**src/rtl/mux_arbiter.sv**
```systemverilog
// Grant arbiter for a registered 3:1 mux with per-owner burst limiting.
// Define MUX_ARB_ROUND_ROBIN_EN for round-robin; default is fixed priority.
module mux_arbiter #(
  parameter int unsigned BURST_LEN = 4
) (
  input  logic       clock,
  input  logic       reset_n,
  input  logic [2:0] req,
  output logic [2:0] gnt,
  output logic       sel1,
  output logic       sel2,
  output logic       sel3,
  output logic       busy,
  output logic       out_valid,
  output logic [1:0] out_src
);

  typedef enum logic {
    IDLE,
    GRANT
  } state_t;

  localparam logic [3:0] BL = 4'(BURST_LEN);

  state_t     state;
  state_t     state_nx;
  logic [2:0] gnt_nx;
  logic [3:0] cnt;
  logic [3:0] cnt_nx;
  logic [2:0] cand;
  logic [2:0] win;
  logic       hold;
  logic       sat;
  logic       new_gnt;

  function automatic logic [2:0] fix_pick(
    input logic [2:0] m
  );
    logic [2:0] f;
    f = 3'b000;
    priority case (1'b1)
      m[0]:    f = 3'b001;
      m[1]:    f = 3'b010;
      m[2]:    f = 3'b100;
      default: f = 3'b000;
    endcase
    return f;
  endfunction

  function automatic logic [1:0] enc(
    input logic [2:0] g
  );
    logic [1:0] e;
    e = 2'd0;
    priority case (1'b1)
      g[1]:    e = 2'd1;
      g[2]:    e = 2'd2;
      default: e = 2'd0;
    endcase
    return e;
  endfunction

`ifdef MUX_ARB_ROUND_ROBIN_EN
  logic [1:0] ptr;

  // Rotate so the search starts after ptr, pick, rotate back.
  function automatic logic [2:0] rr_pick(
    input logic [2:0] m,
    input logic [1:0] p
  );
    logic [2:0] r;
    logic [2:0] f;
    logic [2:0] o;
    r = m;
    f = 3'b000;
    o = 3'b000;
    unique case (p)
      2'd0: begin
        r = {m[0], m[2], m[1]};
        f = fix_pick(r);
        o = {f[1], f[0], f[2]};
      end
      2'd1: begin
        r = {m[1], m[0], m[2]};
        f = fix_pick(r);
        o = {f[0], f[2], f[1]};
      end
      default: begin
        o = fix_pick(m);
      end
    endcase
    return o;
  endfunction

  always_comb win = rr_pick(cand, ptr);
`else
  always_comb win = fix_pick(cand);
`endif

  always_ff @(posedge clock or negedge reset_n) begin
    if (!reset_n) begin
      state     <= IDLE;
      gnt       <= 3'b000;
      cnt       <= 4'd0;
      out_valid <= 1'b0;
      out_src   <= 2'd0;
    end else begin
      state     <= state_nx;
      gnt       <= gnt_nx;
      cnt       <= cnt_nx;
      out_valid <= |gnt;
      out_src   <= enc(gnt);
    end
  end

`ifdef MUX_ARB_ROUND_ROBIN_EN
  always_ff @(posedge clock or negedge reset_n) begin
    if (!reset_n) begin
      ptr <= 2'd2;
    end else if (new_gnt) begin
      ptr <= enc(gnt_nx);
    end
  end
`endif

  // Owner is masked out only when its burst is spent and it still asks.
  always_comb begin
    hold = |(req & gnt);
    sat  = (cnt == BL);
    cand = req;
    if (state == GRANT && hold && sat) begin
      cand = req & ~gnt;
    end
  end

  always_comb begin
    state_nx = state;
    gnt_nx   = gnt;
    cnt_nx   = cnt;
    new_gnt  = 1'b0;
    unique case (state)
      IDLE: begin
        if (|req) begin
          state_nx = GRANT;
          gnt_nx   = win;
          cnt_nx   = 4'd1;
          new_gnt  = 1'b1;
        end
      end
      GRANT: begin
        if (!hold) begin
          if (|cand) begin
            gnt_nx  = win;
            cnt_nx  = 4'd1;
            new_gnt = 1'b1;
          end else begin
            state_nx = IDLE;
            gnt_nx   = 3'b000;
            cnt_nx   = 4'd0;
          end
        end else if (!sat) begin
          cnt_nx = cnt + 4'd1;
        end else if (|cand) begin
          gnt_nx  = win;
          cnt_nx  = 4'd1;
          new_gnt = 1'b1;
        end
      end
      default: begin
        state_nx = IDLE;
        gnt_nx   = 3'b000;
        cnt_nx   = 4'd0;
      end
    endcase
  end

  always_comb begin
    sel1 = gnt[0];
    sel2 = gnt[1];
    sel3 = gnt[2];
    busy = |gnt;
  end

endmodule

```
**config.mk**
```make
export PLATFORM = asap7
export DESIGN_NAME = mux_arbiter
export DESIGN_NICKNAME = d
export VERILOG_FILES = /design/src/rtl/mux_arbiter.sv
export SDC_FILE = /design/constraint.sdc
export NUM_CORES = 1
export LEC_CHECK = 0
export BUFFER_PORTS_ARGS = -buffer_cell BUFx2_ASAP7_75t_R
export CORE_MARGIN = 1
export CORE_UTILIZATION = 57
export CORNER = BC
export DETAILED_ROUTE_END_ITERATION = 6
export GPL_ROUTABILITY_DRIVEN = 0
export PLACE_DENSITY_LB_ADDON = 0.12
export SLEW_MARGIN = 20
export SYNTH_ARGS = -nofsm -noshare
export SYNTH_HDL_FRONTEND = slang
export SYNTH_SLANG_ARGS = --single-unit
```
**constraint.sdc**
```tcl
# times in ps, capacitances in fF
create_clock -name clock -period 290 [get_ports clock]
set_input_delay 58 -clock clock [delete_from_list [all_inputs] [get_ports clock]]
set_output_delay 58 -clock clock [all_outputs]
set_load 0.5 [all_outputs]
```
==> run summary, run 1 <==
CORE AREA = 15.3 µm²
Chip Width = 6.08 µm
Ys Warns = 1
Critical Path Source = cnt[0]
final core occ = 0.770
share of cells above drive strength 1 = 0.290
Slew HR = 0.842
Clock Latency Late Sink = 30 ps
CP max FO = 6
clock power share = 0.182
initial drt markers = 15
final WL = 169 µm
CTS tree = done
IO buf count = 14
sequential area share after synthesis = 0.439
P_leak = 4.86 nW
startpoint types = flop
slowest stage cell, crit path = DFFASRHQNx1
top cell type's share of synthesized area = 0.439
Clock Path Buffers = 2
Req. time, crit path = 307 ps
Root Driver = BUFx2
CTS clk-pin slew, worst paths = 16 ps
FF+latch count, synth = 11
Sink Count = 11
clock skew = 2.22 ps
Int Power = 0.000125 W
CP endpoint kind = flop
Fin. Hold Viols = 0
Crit Reg-Reg Startpoint = cnt[0]
die area = 37.0 µm²
Distinct cells, synth = 26
worst hold margin = 27.5 ps
fin crit share = 0.680
switching power total = 0.0000788 W
antenna cells = 0
Setup crit end = cnt[3]
crit path DAT = 214 ps
routed len/inst = 1.40 µm
FF-to-FF path depth = 5
largest net degree at the start of global routing = 12
M4 WL = 18 µm
worst vdd ir = 4.45 mV
GRT Overall Usage = 0.0598
Syn-to-layout area delta = 23.9%
# rows = 14
CTS buffer count = 3
status = complete, no violations
Synth area leaders = DFFASRHQNx1, AO21x1, INVx1
reg2reg setup slack = 93 ps
Hold/Removal Path Class = in -> async
Post-Syn Instances = 69
switch share = 0.387
combinational power share = 0.404
slowest stage delay, CP = 56 ps
cts hold-fix bufs = 0
crit path kind = reg -> reg
top routing layer used = M5
Max Fclk = 5070 MHz
global route overflow = 0
CTS resizes = 0
RSZ-0062 raised after global routing = no
post-detail-place hpwl = 130 µm
Nets = 99
Post-CTS Setup Inserts = 0
Pre-antenna DRT Iters = 2
Starting Density = 0.621
Worst Tran Pin Value = 50.6 ps
wire length on M2 = 61 µm
sequential fraction of design power = 0.414
Pwr per Cell Area = 17300 nW/µm²
Slew Viols, Final = 0
R2R Path End = cnt[3]
Routed M3 length = 77 µm
first-pass GRT wire length = 265 µm
final setup TNS = 0 ps
antenna-violating nets left = 0
Via Count = 774
Die Ht = 6.08 µm
# setup viols final = 0
max-cap viol count = 0
H-Tree Depth = 1
CP Cell Sequence = INVx1 > OR5x1 > AOI22x1 > AO221x1 > AO21x1
area leader, netlist = DFFASRHQNx1
Mapped Area = 9.51 µm²
DRC errors left = 0
vias in the first global route = 636
IO Count = 15
Avg Synthesized Cell Area = 0.138 µm²
min Tclk post-route = 197 ps
Via density = 6.40
routing by layer:
metal / vias to the layer above / track usage
M6: 0 / 0
M7: - / 0
M5: 0 / 0.0510
M4: 14 / 0.0213
M1: 281 / -
M2: 412 / 0.124
M3: 67 / 0.103
final cells by class:
class                           instances  area (µm²)
Clock buffer                            4       0.292
Fill cell                              80        3.53
Inverter                               14       0.685
Multi-Input combinational cell         39        4.32
Sequential cell                        11        4.17
Tap cell                               28       0.816
Tie cell                               11       0.481
Timing Repair Buffer                   14        1.02
kinds of logic (layout without fill, tap and decap cells):
family	Yosys count	count (layout)	share of synthesized area
other cells	1	11	0.00460
compound gates	19	19	0.256
simple gates	20	20	0.198
flops	11	11	0.439
buf+inv	18	32	0.103
layout by cell type (no fill, tap or decap), types with 2 or more instances in the layout:
| cell type | count |
|---|---|
| NOR2x1 | 4 |
| AND2x2 | 2 |
| OR3x1 | 2 |
| OR5x1 | 3 |
| INVx2 | 2 |
| BUFx2 | 18 |
| AO21x1 | 6 |
| TIEHIx1 | 11 |
| AO221x1 | 2 |
| AND3x1 | 4 |
| NAND2x1 | 3 |
| DFFASRHQNx1 | 11 |
| AO32x1 | 2 |
| INVx1 | 11 |
how the worst min path moves through the flow:
stage	from	endpoint	slack (ps)	depth (start not counted)
3_5_place_dp	gnt[1]	out_src[0]	48	1
6_report	reset_n	state	28	1
2_1_floorplan	reset_n	cnt[0]	41	0
4_1_cts	reset_n	state	28	1
5_1_grt	reset_n	state	27	1
3_3_place_gp	gnt[1]	out_src[0]	48	1
power by group through the flow:
stage                     Clock (W)  Combinational, W  Sequential, W
after floorplan                   0         0.0000652      0.0000806
after global placement            0         0.0000814      0.0000851
after detailed placement          0         0.0000819      0.0000853
after CTS                 0.0000375         0.0000821      0.0000840
after global routing      0.0000399         0.0000858      0.0000855
final                     0.0000370         0.0000824      0.0000843
metrics by stage:
stage	std cells	worst slack, ps	area, µm²	power (W)
3_5_place_dp	117	95.9	11.5	0.000167
4_1_cts	121	94.9	11.8	0.000204
2_1_floorplan	79	106	9.94	0.000146
6_report	121	92.8	11.8	0.000204
3_3_place_gp	117	96.8	11.5	0.000167
5_1_grt	121	88.8	11.8	0.000211
sequential cells by signal, indices dropped and copies added, names as in the netlist:
signal and count:
cnt 4, state 1, out_src 2, out_valid 1
gnt 3
worst max-delay path, delay by kind of cell (launching register included):
kind | cells | cell delay (ps)
AOI/OAI and AO/OA | 3 | 64
DFF | 1 | 56
and+or+nand+nor | 1 | 43
buffers and inverters | 1 | 21
synthesized netlist by cell type:
library cell / count
OA21x2: 1
AOI211x1: 1
AOI22x1: 1
NAND2x1: 3
AO32x1: 2
DFFASRHQNx1: 11
TIEHIx1: 1
AND2x2: 2
INVx4: 1
BUFx2: 4
OR3x1: 2
NOR2x1: 4
OA31x2: 1
AO222x2: 1
INVx1: 11
OR5x1: 3
AO21x1: 6
AND3x1: 4
AO22x1: 1
AO221x1: 2
AOI21x1: 1
INVx2: 2
AND4x1: 1
AOI221x1: 1
AND5x1: 1
OA211x2: 1
No activity file was read; power rests on OpenSTA's default activity.
==> run 2, diff against run 1 <==
--- a/config.mk
+++ b/config.mk
@@ -7,7 +7,7 @@
 export LEC_CHECK = 0
 export BUFFER_PORTS_ARGS = -buffer_cell BUFx2_ASAP7_75t_R
 export CORE_MARGIN = 1
-export CORE_UTILIZATION = 57
+export CORE_UTILIZATION = 48
 export CORNER = BC
 export DETAILED_ROUTE_END_ITERATION = 6
 export GPL_ROUTABILITY_DRIVEN = 0
==> constraint.sdc (replaced) <==
# times in ps, capacitances in fF
create_clock -name clock -period 169 [get_ports clock]
set_input_delay 33.8 -clock clock [delete_from_list [all_inputs] [get_ports clock]]
set_output_delay 33.8 -clock clock [all_outputs]
set_load 0.5 [all_outputs]
==> run summary, run 2 (synthesized netlist as in run 1, its figures left out) <==
CTS resizes = 0 (unchanged)
CP endpoint kind = flop
most frequent cells in the layout = BUFx2, BUFx3, DFFASRHQNx1, TIEHIx1, INVx1
cell family with most CP delay = compound AO/OA/AOI/OAI gates
Fin. Hold Viols = 0 (unchanged)
GRT Overall Usage = 0.0635 (+0.00373)
worst vdd ir = 8.23 mV (+85%)
Largest Register = cnt
max reg flops = 4 (unchanged)
Via density = 5.66 (-12%)
post-route insts no fill = 144 (+19%)
final WL = 195 µm (+15%)
Pre-antenna DRT Iters = 3 (+1)
cts hold-fix bufs = 0 (unchanged)
CP Buf/Inv Count = 1 (unchanged)
M4 WL = 16 µm (-11%)
status = finished, violations left
# setup viols final = 3 (+3)
min Tclk post-route = 175 ps (-22.3 ps)
fin crit share = 1.03 (+0.355)
Nets = 118 (+19%)
CTS buffer count = 3 (unchanged)
Max Fclk = 5720 MHz (+13%)
Routed M3 length = 97 µm (+26%)
RSZ-0062 raised after global routing = yes
crit path kind = reg -> reg
Syn-to-layout area delta = 43.4%
fin worst setup slack = -5.85 ps (-98.7 ps)
CP Cell Sequence = INVx4 > AO222x2 > OA211x2 > AO21x1 > AO32x1
Pwr per Cell Area = 29000 nW/µm² (+68%)
P_leak = 6.79 nW (+40%)
Via Count = 815 (+5.3%)
DRC errors left = 0 (unchanged)
slowest stage cell, crit path = DFFASRHQNx1
slowest stage delay, CP = 57 ps (about the same)
violated checks = negative setup slack
largest net degree at the start of global routing = 12 (unchanged)
Clock Latency Late Sink = 30 ps (about the same)
CTS tree = done
Worst Tran Pin Value = 42.2 ps (-8.42 ps)
post-detail-place hpwl = 161 µm (+24%)
first-pass GRT wire length = 331 µm (+25%)
Root Driver = BUFx2
Starting Density = 0.503 (-0.118)
vias in the first global route = 805 (+27%)
global route overflow = 0 (unchanged)
dpl cell area = 13.3 µm² (+16%)
Die Ht = 6.45 µm (+6.0%)
CORE AREA = 18.9 µm² (+23%)
Cells after DPL = 140 (+20%)
max-cap viol count = 0 (unchanged)
wire length on M2 = 68 µm (+11%)
IO Count = 15 (unchanged)
initial drt markers = 7 (-8)
Sink Count = 11 (unchanged)
Slew Viols, Final = 0 (unchanged)
Largest regs = cnt: 4 flops, gnt: 3 flops, out_src: 2 flops
routed len/inst = 1.35 µm (-3.0%)
design area = 13.6 µm² (+16%)
crit path DAT = 202 ps (-12 ps)
Hold/Removal Path Class = in -> async
H-Tree Depth = 1 (unchanged)
flip-flop and latch area = 4.17 µm² (unchanged)
final setup TNS = -15.2 ps (-15.2 ps)
CTS clk-pin slew, worst paths = 15 ps (about the same)
total power = 0.000395 W (+94%)
final core occ = 0.721 (-0.0481)
Multi-input gate area = 4.32 µm² (unchanged)
fillers = 107 (+34%)
antenna cells = 0 (unchanged)
clock skew = 1.70 ps (-0.519 ps)
share of cells above drive strength 1 = 0.420 (+0.129)
die area = 41.6 µm² (+12%)
Clock Path Buffers = 2 (unchanged)
IO buf count = 14 (unchanged)
antenna-violating nets left = 0 (unchanged)
startpoint types = flop
Req. time, crit path = 196 ps (-111 ps)
Slew HR = 0.868 (+0.0263)
Chip Width = 6.45 µm (+6.0%)
CP max FO = 6 (unchanged)
# rows = 16 (+2)
## run 2: changes by cell type in the layout (fill, tap and decap cells not counted), sizes merged
cell | before | now
BUF | 18 | 37
## run 2: routing by layer
layer	global-route usage	vias up	part of all wire
M6	0	0	0
M1	-	319	-
M2	0.132	433	0.35
M3	0.124	50	0.50
M4	0.00808	13	0.082
M5	0.0487	0	0.067
M7	0	-	0
## run 2: through the flow
step	hold slack (ps)	setup WS [ps]
5_1_grt	2.61	-8.43
3_5_place_dp	38.4	-4.55
2_1_floorplan	16.9	-8.90
4_1_cts	3.01	-4.59
3_3_place_gp	38.4	-3.06
6_report	3.62	-5.85
## run 2: final timing paths
check	from	to	slack, ps	depth (start not counted)
hold reg to reg	gnt[1]	out_src[1]	54	1
hold / removal	reset_n	cnt[3]	4	1
setup / recovery	gnt[2]	gnt[0]	-6	5
max in group asynchronous	reset_n	gnt[1]	156	1
setup reg to reg	gnt[2]	gnt[0]	-6	5
min in group clock	req[1]	state	26	2
## run 2: area by class of cell
| cell class | instances | area share |
|---|---|---|
| Multi-Input combinational cell | 39 | 0.317 |
| Sequential cell | 11 | 0.306 |
| Timing Repair Buffer | 33 | 0.201 |
| Tap cell | 32 | 0.0684 |
| Inverter | 14 | 0.0513 |
| Tie cell | 11 | 0.0353 |
| Clock buffer | 4 | 0.0214 |
## run 2: timing repair
action,CTS,global route
endpoints found under the hold margin,0,0
setup endpoints to repair,3,4
setup buffers,0,0
pin swaps,3,1
gates cloned,0,0
## run 2: power by group
part / switching, W / total, W / leakage (nW) / internal (W)
clock: 0.0000334 / 0.0000647 / 0.174 / 0.0000314
sequential: 0.0000200 / 0.000134 / 1.23 / 0.000113
combinational: 0.0000927 / 0.000197 / 5.38 / 0.000104
total: 0.000146 / 0.000395 / 6.79 / 0.000249
==> run 3, diff against run 2 <==
--- a/config.mk
+++ b/config.mk
@@ -12,7 +12,9 @@
 export DETAILED_ROUTE_END_ITERATION = 6
 export GPL_ROUTABILITY_DRIVEN = 0
 export PLACE_DENSITY_LB_ADDON = 0.12
+export RECOVER_POWER = 50
 export SLEW_MARGIN = 20
 export SYNTH_ARGS = -nofsm -noshare
 export SYNTH_HDL_FRONTEND = slang
 export SYNTH_SLANG_ARGS = --single-unit
+export TNS_END_PERCENT = 20
==> run summary, run 3 (synthesized netlist as in run 1, its figures left out) <==
status = finished, violations left
violated checks = negative setup slack
CP max FO = 5 (-1)
global route overflow = 0 (unchanged)
Root Driver = BUFx2
largest net degree at the start of global routing = 12 (unchanged)
slowest stage delay, CP = 58 ps (about the same)
# rows = 16 (unchanged)
Die Ht = 6.45 µm (unchanged)
Syn-to-layout area delta = 48.9%
commonest non-fill, non-tap cell in the layout = BUFx3
wire length on M2 = 73 µm (+7.4%)
RSZ-0062 raised after global routing = yes
CP endpoint kind = flop
antenna cells = 0 (unchanged)
Routed M3 length = 112 µm (+15%)
max-cap viol count = 0 (unchanged)
post-detail-place hpwl = 180 µm (+12%)
sequential fraction of design power = 0.292 (-0.046)
combinational power share = 0.484 (-0.015)
Clock Latency Late Sink = 31 ps (about the same)
P_leak = 7.31 nW (+7.8%)
Largest regs = cnt: 4 flops, gnt: 3 flops, out_src: 2 flops
IO Count = 15 (unchanged)
startpoint types = flop
Slew HR = 0.869 (about the same)
IO buf count = 14 (unchanged)
die area = 41.6 µm² (unchanged)
H-Tree Depth = 1 (unchanged)
Clock Path Buffers = 2 (unchanged)
routed len/inst = 1.50 µm (+11%)
crit path kind = reg -> reg
antenna-violating nets left = 0 (unchanged)
Chip Width = 6.45 µm (unchanged)
switching power total = 0.000157 W (+7.3%)
dpl cell area = 13.6 µm² (+2.0%)
Slew Viols, Final = 0 (unchanged)
most frequent cells in the layout = BUFx3, BUFx2, DFFASRHQNx1, TIEHIx1, INVx1
Pre-antenna DRT Iters = 2 (-1)
Worst Tran Pin Value = 42.0 ps (-0.263 ps)
Int Power = 0.000296 W (+19%)
switch share = 0.346 (-0.0230)
crit path DAT = 204 ps (+2 ps)
min Tclk post-route = 178 ps (+2.77 ps)
CTS tree = done
CP Cell Sequence = INVx4 > AO222x2 > OA211x2 > AO21x1 > AO32x1
Req. time, crit path = 195 ps (about the same)
Via Count = 864 (+6.0%)
clock skew = 2.16 ps (+0.457 ps)
initial drt markers = 26 (+19)
GRT Overall Usage = 0.0707 (+0.00720)
Starting Density = 0.503 (unchanged)
share of cells above drive strength 1 = 0.440 (+0.0200)
first-pass GRT wire length = 365 µm (+10%)
final WL = 222 µm (+14%)
worst vdd ir = 11.8 mV (+44%)
clock power share = 0.224 (+0.060)
slowest stage cell, crit path = DFFASRHQNx1
fin worst setup slack = -8.61 ps (-2.77 ps)
vias in the first global route = 858 (+6.6%)
Via density = 5.84 (+3.1%)
Max Fclk = 5630 MHz (-1.6%)
CTS buffer count = 3 (unchanged)
fillers = 106 (-0.93%)
Nets = 122 (+3.4%)
reg2reg setup slack = -9 ps (-3 ps)
max reg flops = 4 (unchanged)
Crit Reg-Reg Startpoint = gnt[2]
design area = 14.2 µm² (+3.9%)
fin crit share = 1.05 (+0.0164)
Pwr per Cell Area = 32000 nW/µm² (+10%)
# setup viols final = 4 (+1)
CORE AREA = 18.9 µm² (unchanged)
M4 WL = 21 µm (+31%)
DRC errors left = 0 (unchanged)
Hold/Removal Path Class = in -> async
Critical Path Source = gnt[2]
CTS clk-pin slew, worst paths = 18 ps (+2 ps)
Largest Register = cnt
final core occ = 0.749 (+0.0278)
cts hold-fix bufs = 0 (unchanged)
Fin. Hold Viols = 0 (unchanged)
Sink Count = 11 (unchanged)
## run 3: power by group through the flow
stage	clock network (W)	registers, W	logic, W
6_report	0.000101	0.000132	0.000219
5_1_grt	0.000104	0.000134	0.000228
4_1_cts	0.000101	0.000132	0.000217
3_5_place_dp	0	0.000135	0.000212
3_3_place_gp	0	0.000134	0.000209
2_1_floorplan	0	0.000139	0.000112
## run 3: layout make-up
| cell class | count | area (µm²) | area share |
|---|---|---|---|
| Clock buffer | 4 | 0.452 | 0.0319 |
| Inverter | 14 | 0.700 | 0.0494 |
| Tap cell | 32 | 0.933 | 0.0659 |
| Sequential cell | 11 | 4.17 | 0.295 |
| Multi-Input combinational cell | 39 | 4.32 | 0.305 |
| Timing Repair Buffer | 37 | 3.11 | 0.219 |
| Tie cell | 11 | 0.481 | 0.0340 |
## run 3: final timing paths
| kind | to | depth (start not counted) |
|---|---|---|
| max | gnt[0] | 5 |
| min | out_valid | 1 |
| max reg2reg | gnt[0] | 5 |
| min reg2reg | out_src[0] | 2 |
| max in group asynchronous | gnt[0] | 1 |
| min in group clock | gnt[0] | 2 |
## run 3: layer usage
metal	up-vias	GRT usage	share of wire
M7	-	0	0
M6	0	0	0
M5	0	0.0445	0.063
M4	13	0.0131	0.095
M3	75	0.146	0.50
M2	449	0.142	0.33
M1	327	-	-
## run 3: repair_timing
item                                    4_1_cts  5_1_grt
setup buffers                                 1        0
pin swaps                                     5        1
endpoints found under the setup margin        3        6
gates resized for setup                       0        1
## run 3: metrics by stage
stage	hold WS [ps]	worst slack, ps	cells	power (W)	setup TNS (ps)
6_report	1.01	-8.61	148	0.000452	-21.7
5_1_grt	1.62	-10.9	148	0.000466	-36.4
4_1_cts	2.22	-7.99	148	0.000450	-17.8
3_5_place_dp	38.3	-6.37	143	0.000347	-12.9
3_3_place_gp	38.4	-3.26	143	0.000343	-6.84
2_1_floorplan	16.9	-8.90	79	0.000251	-26.4
## run 3: critical path, delay by kind of cell, from the launching register on
family / cells / cell delay, ps
compound gates: 4 / 107
flops: 1 / 58
buf+inv: 1 / 8
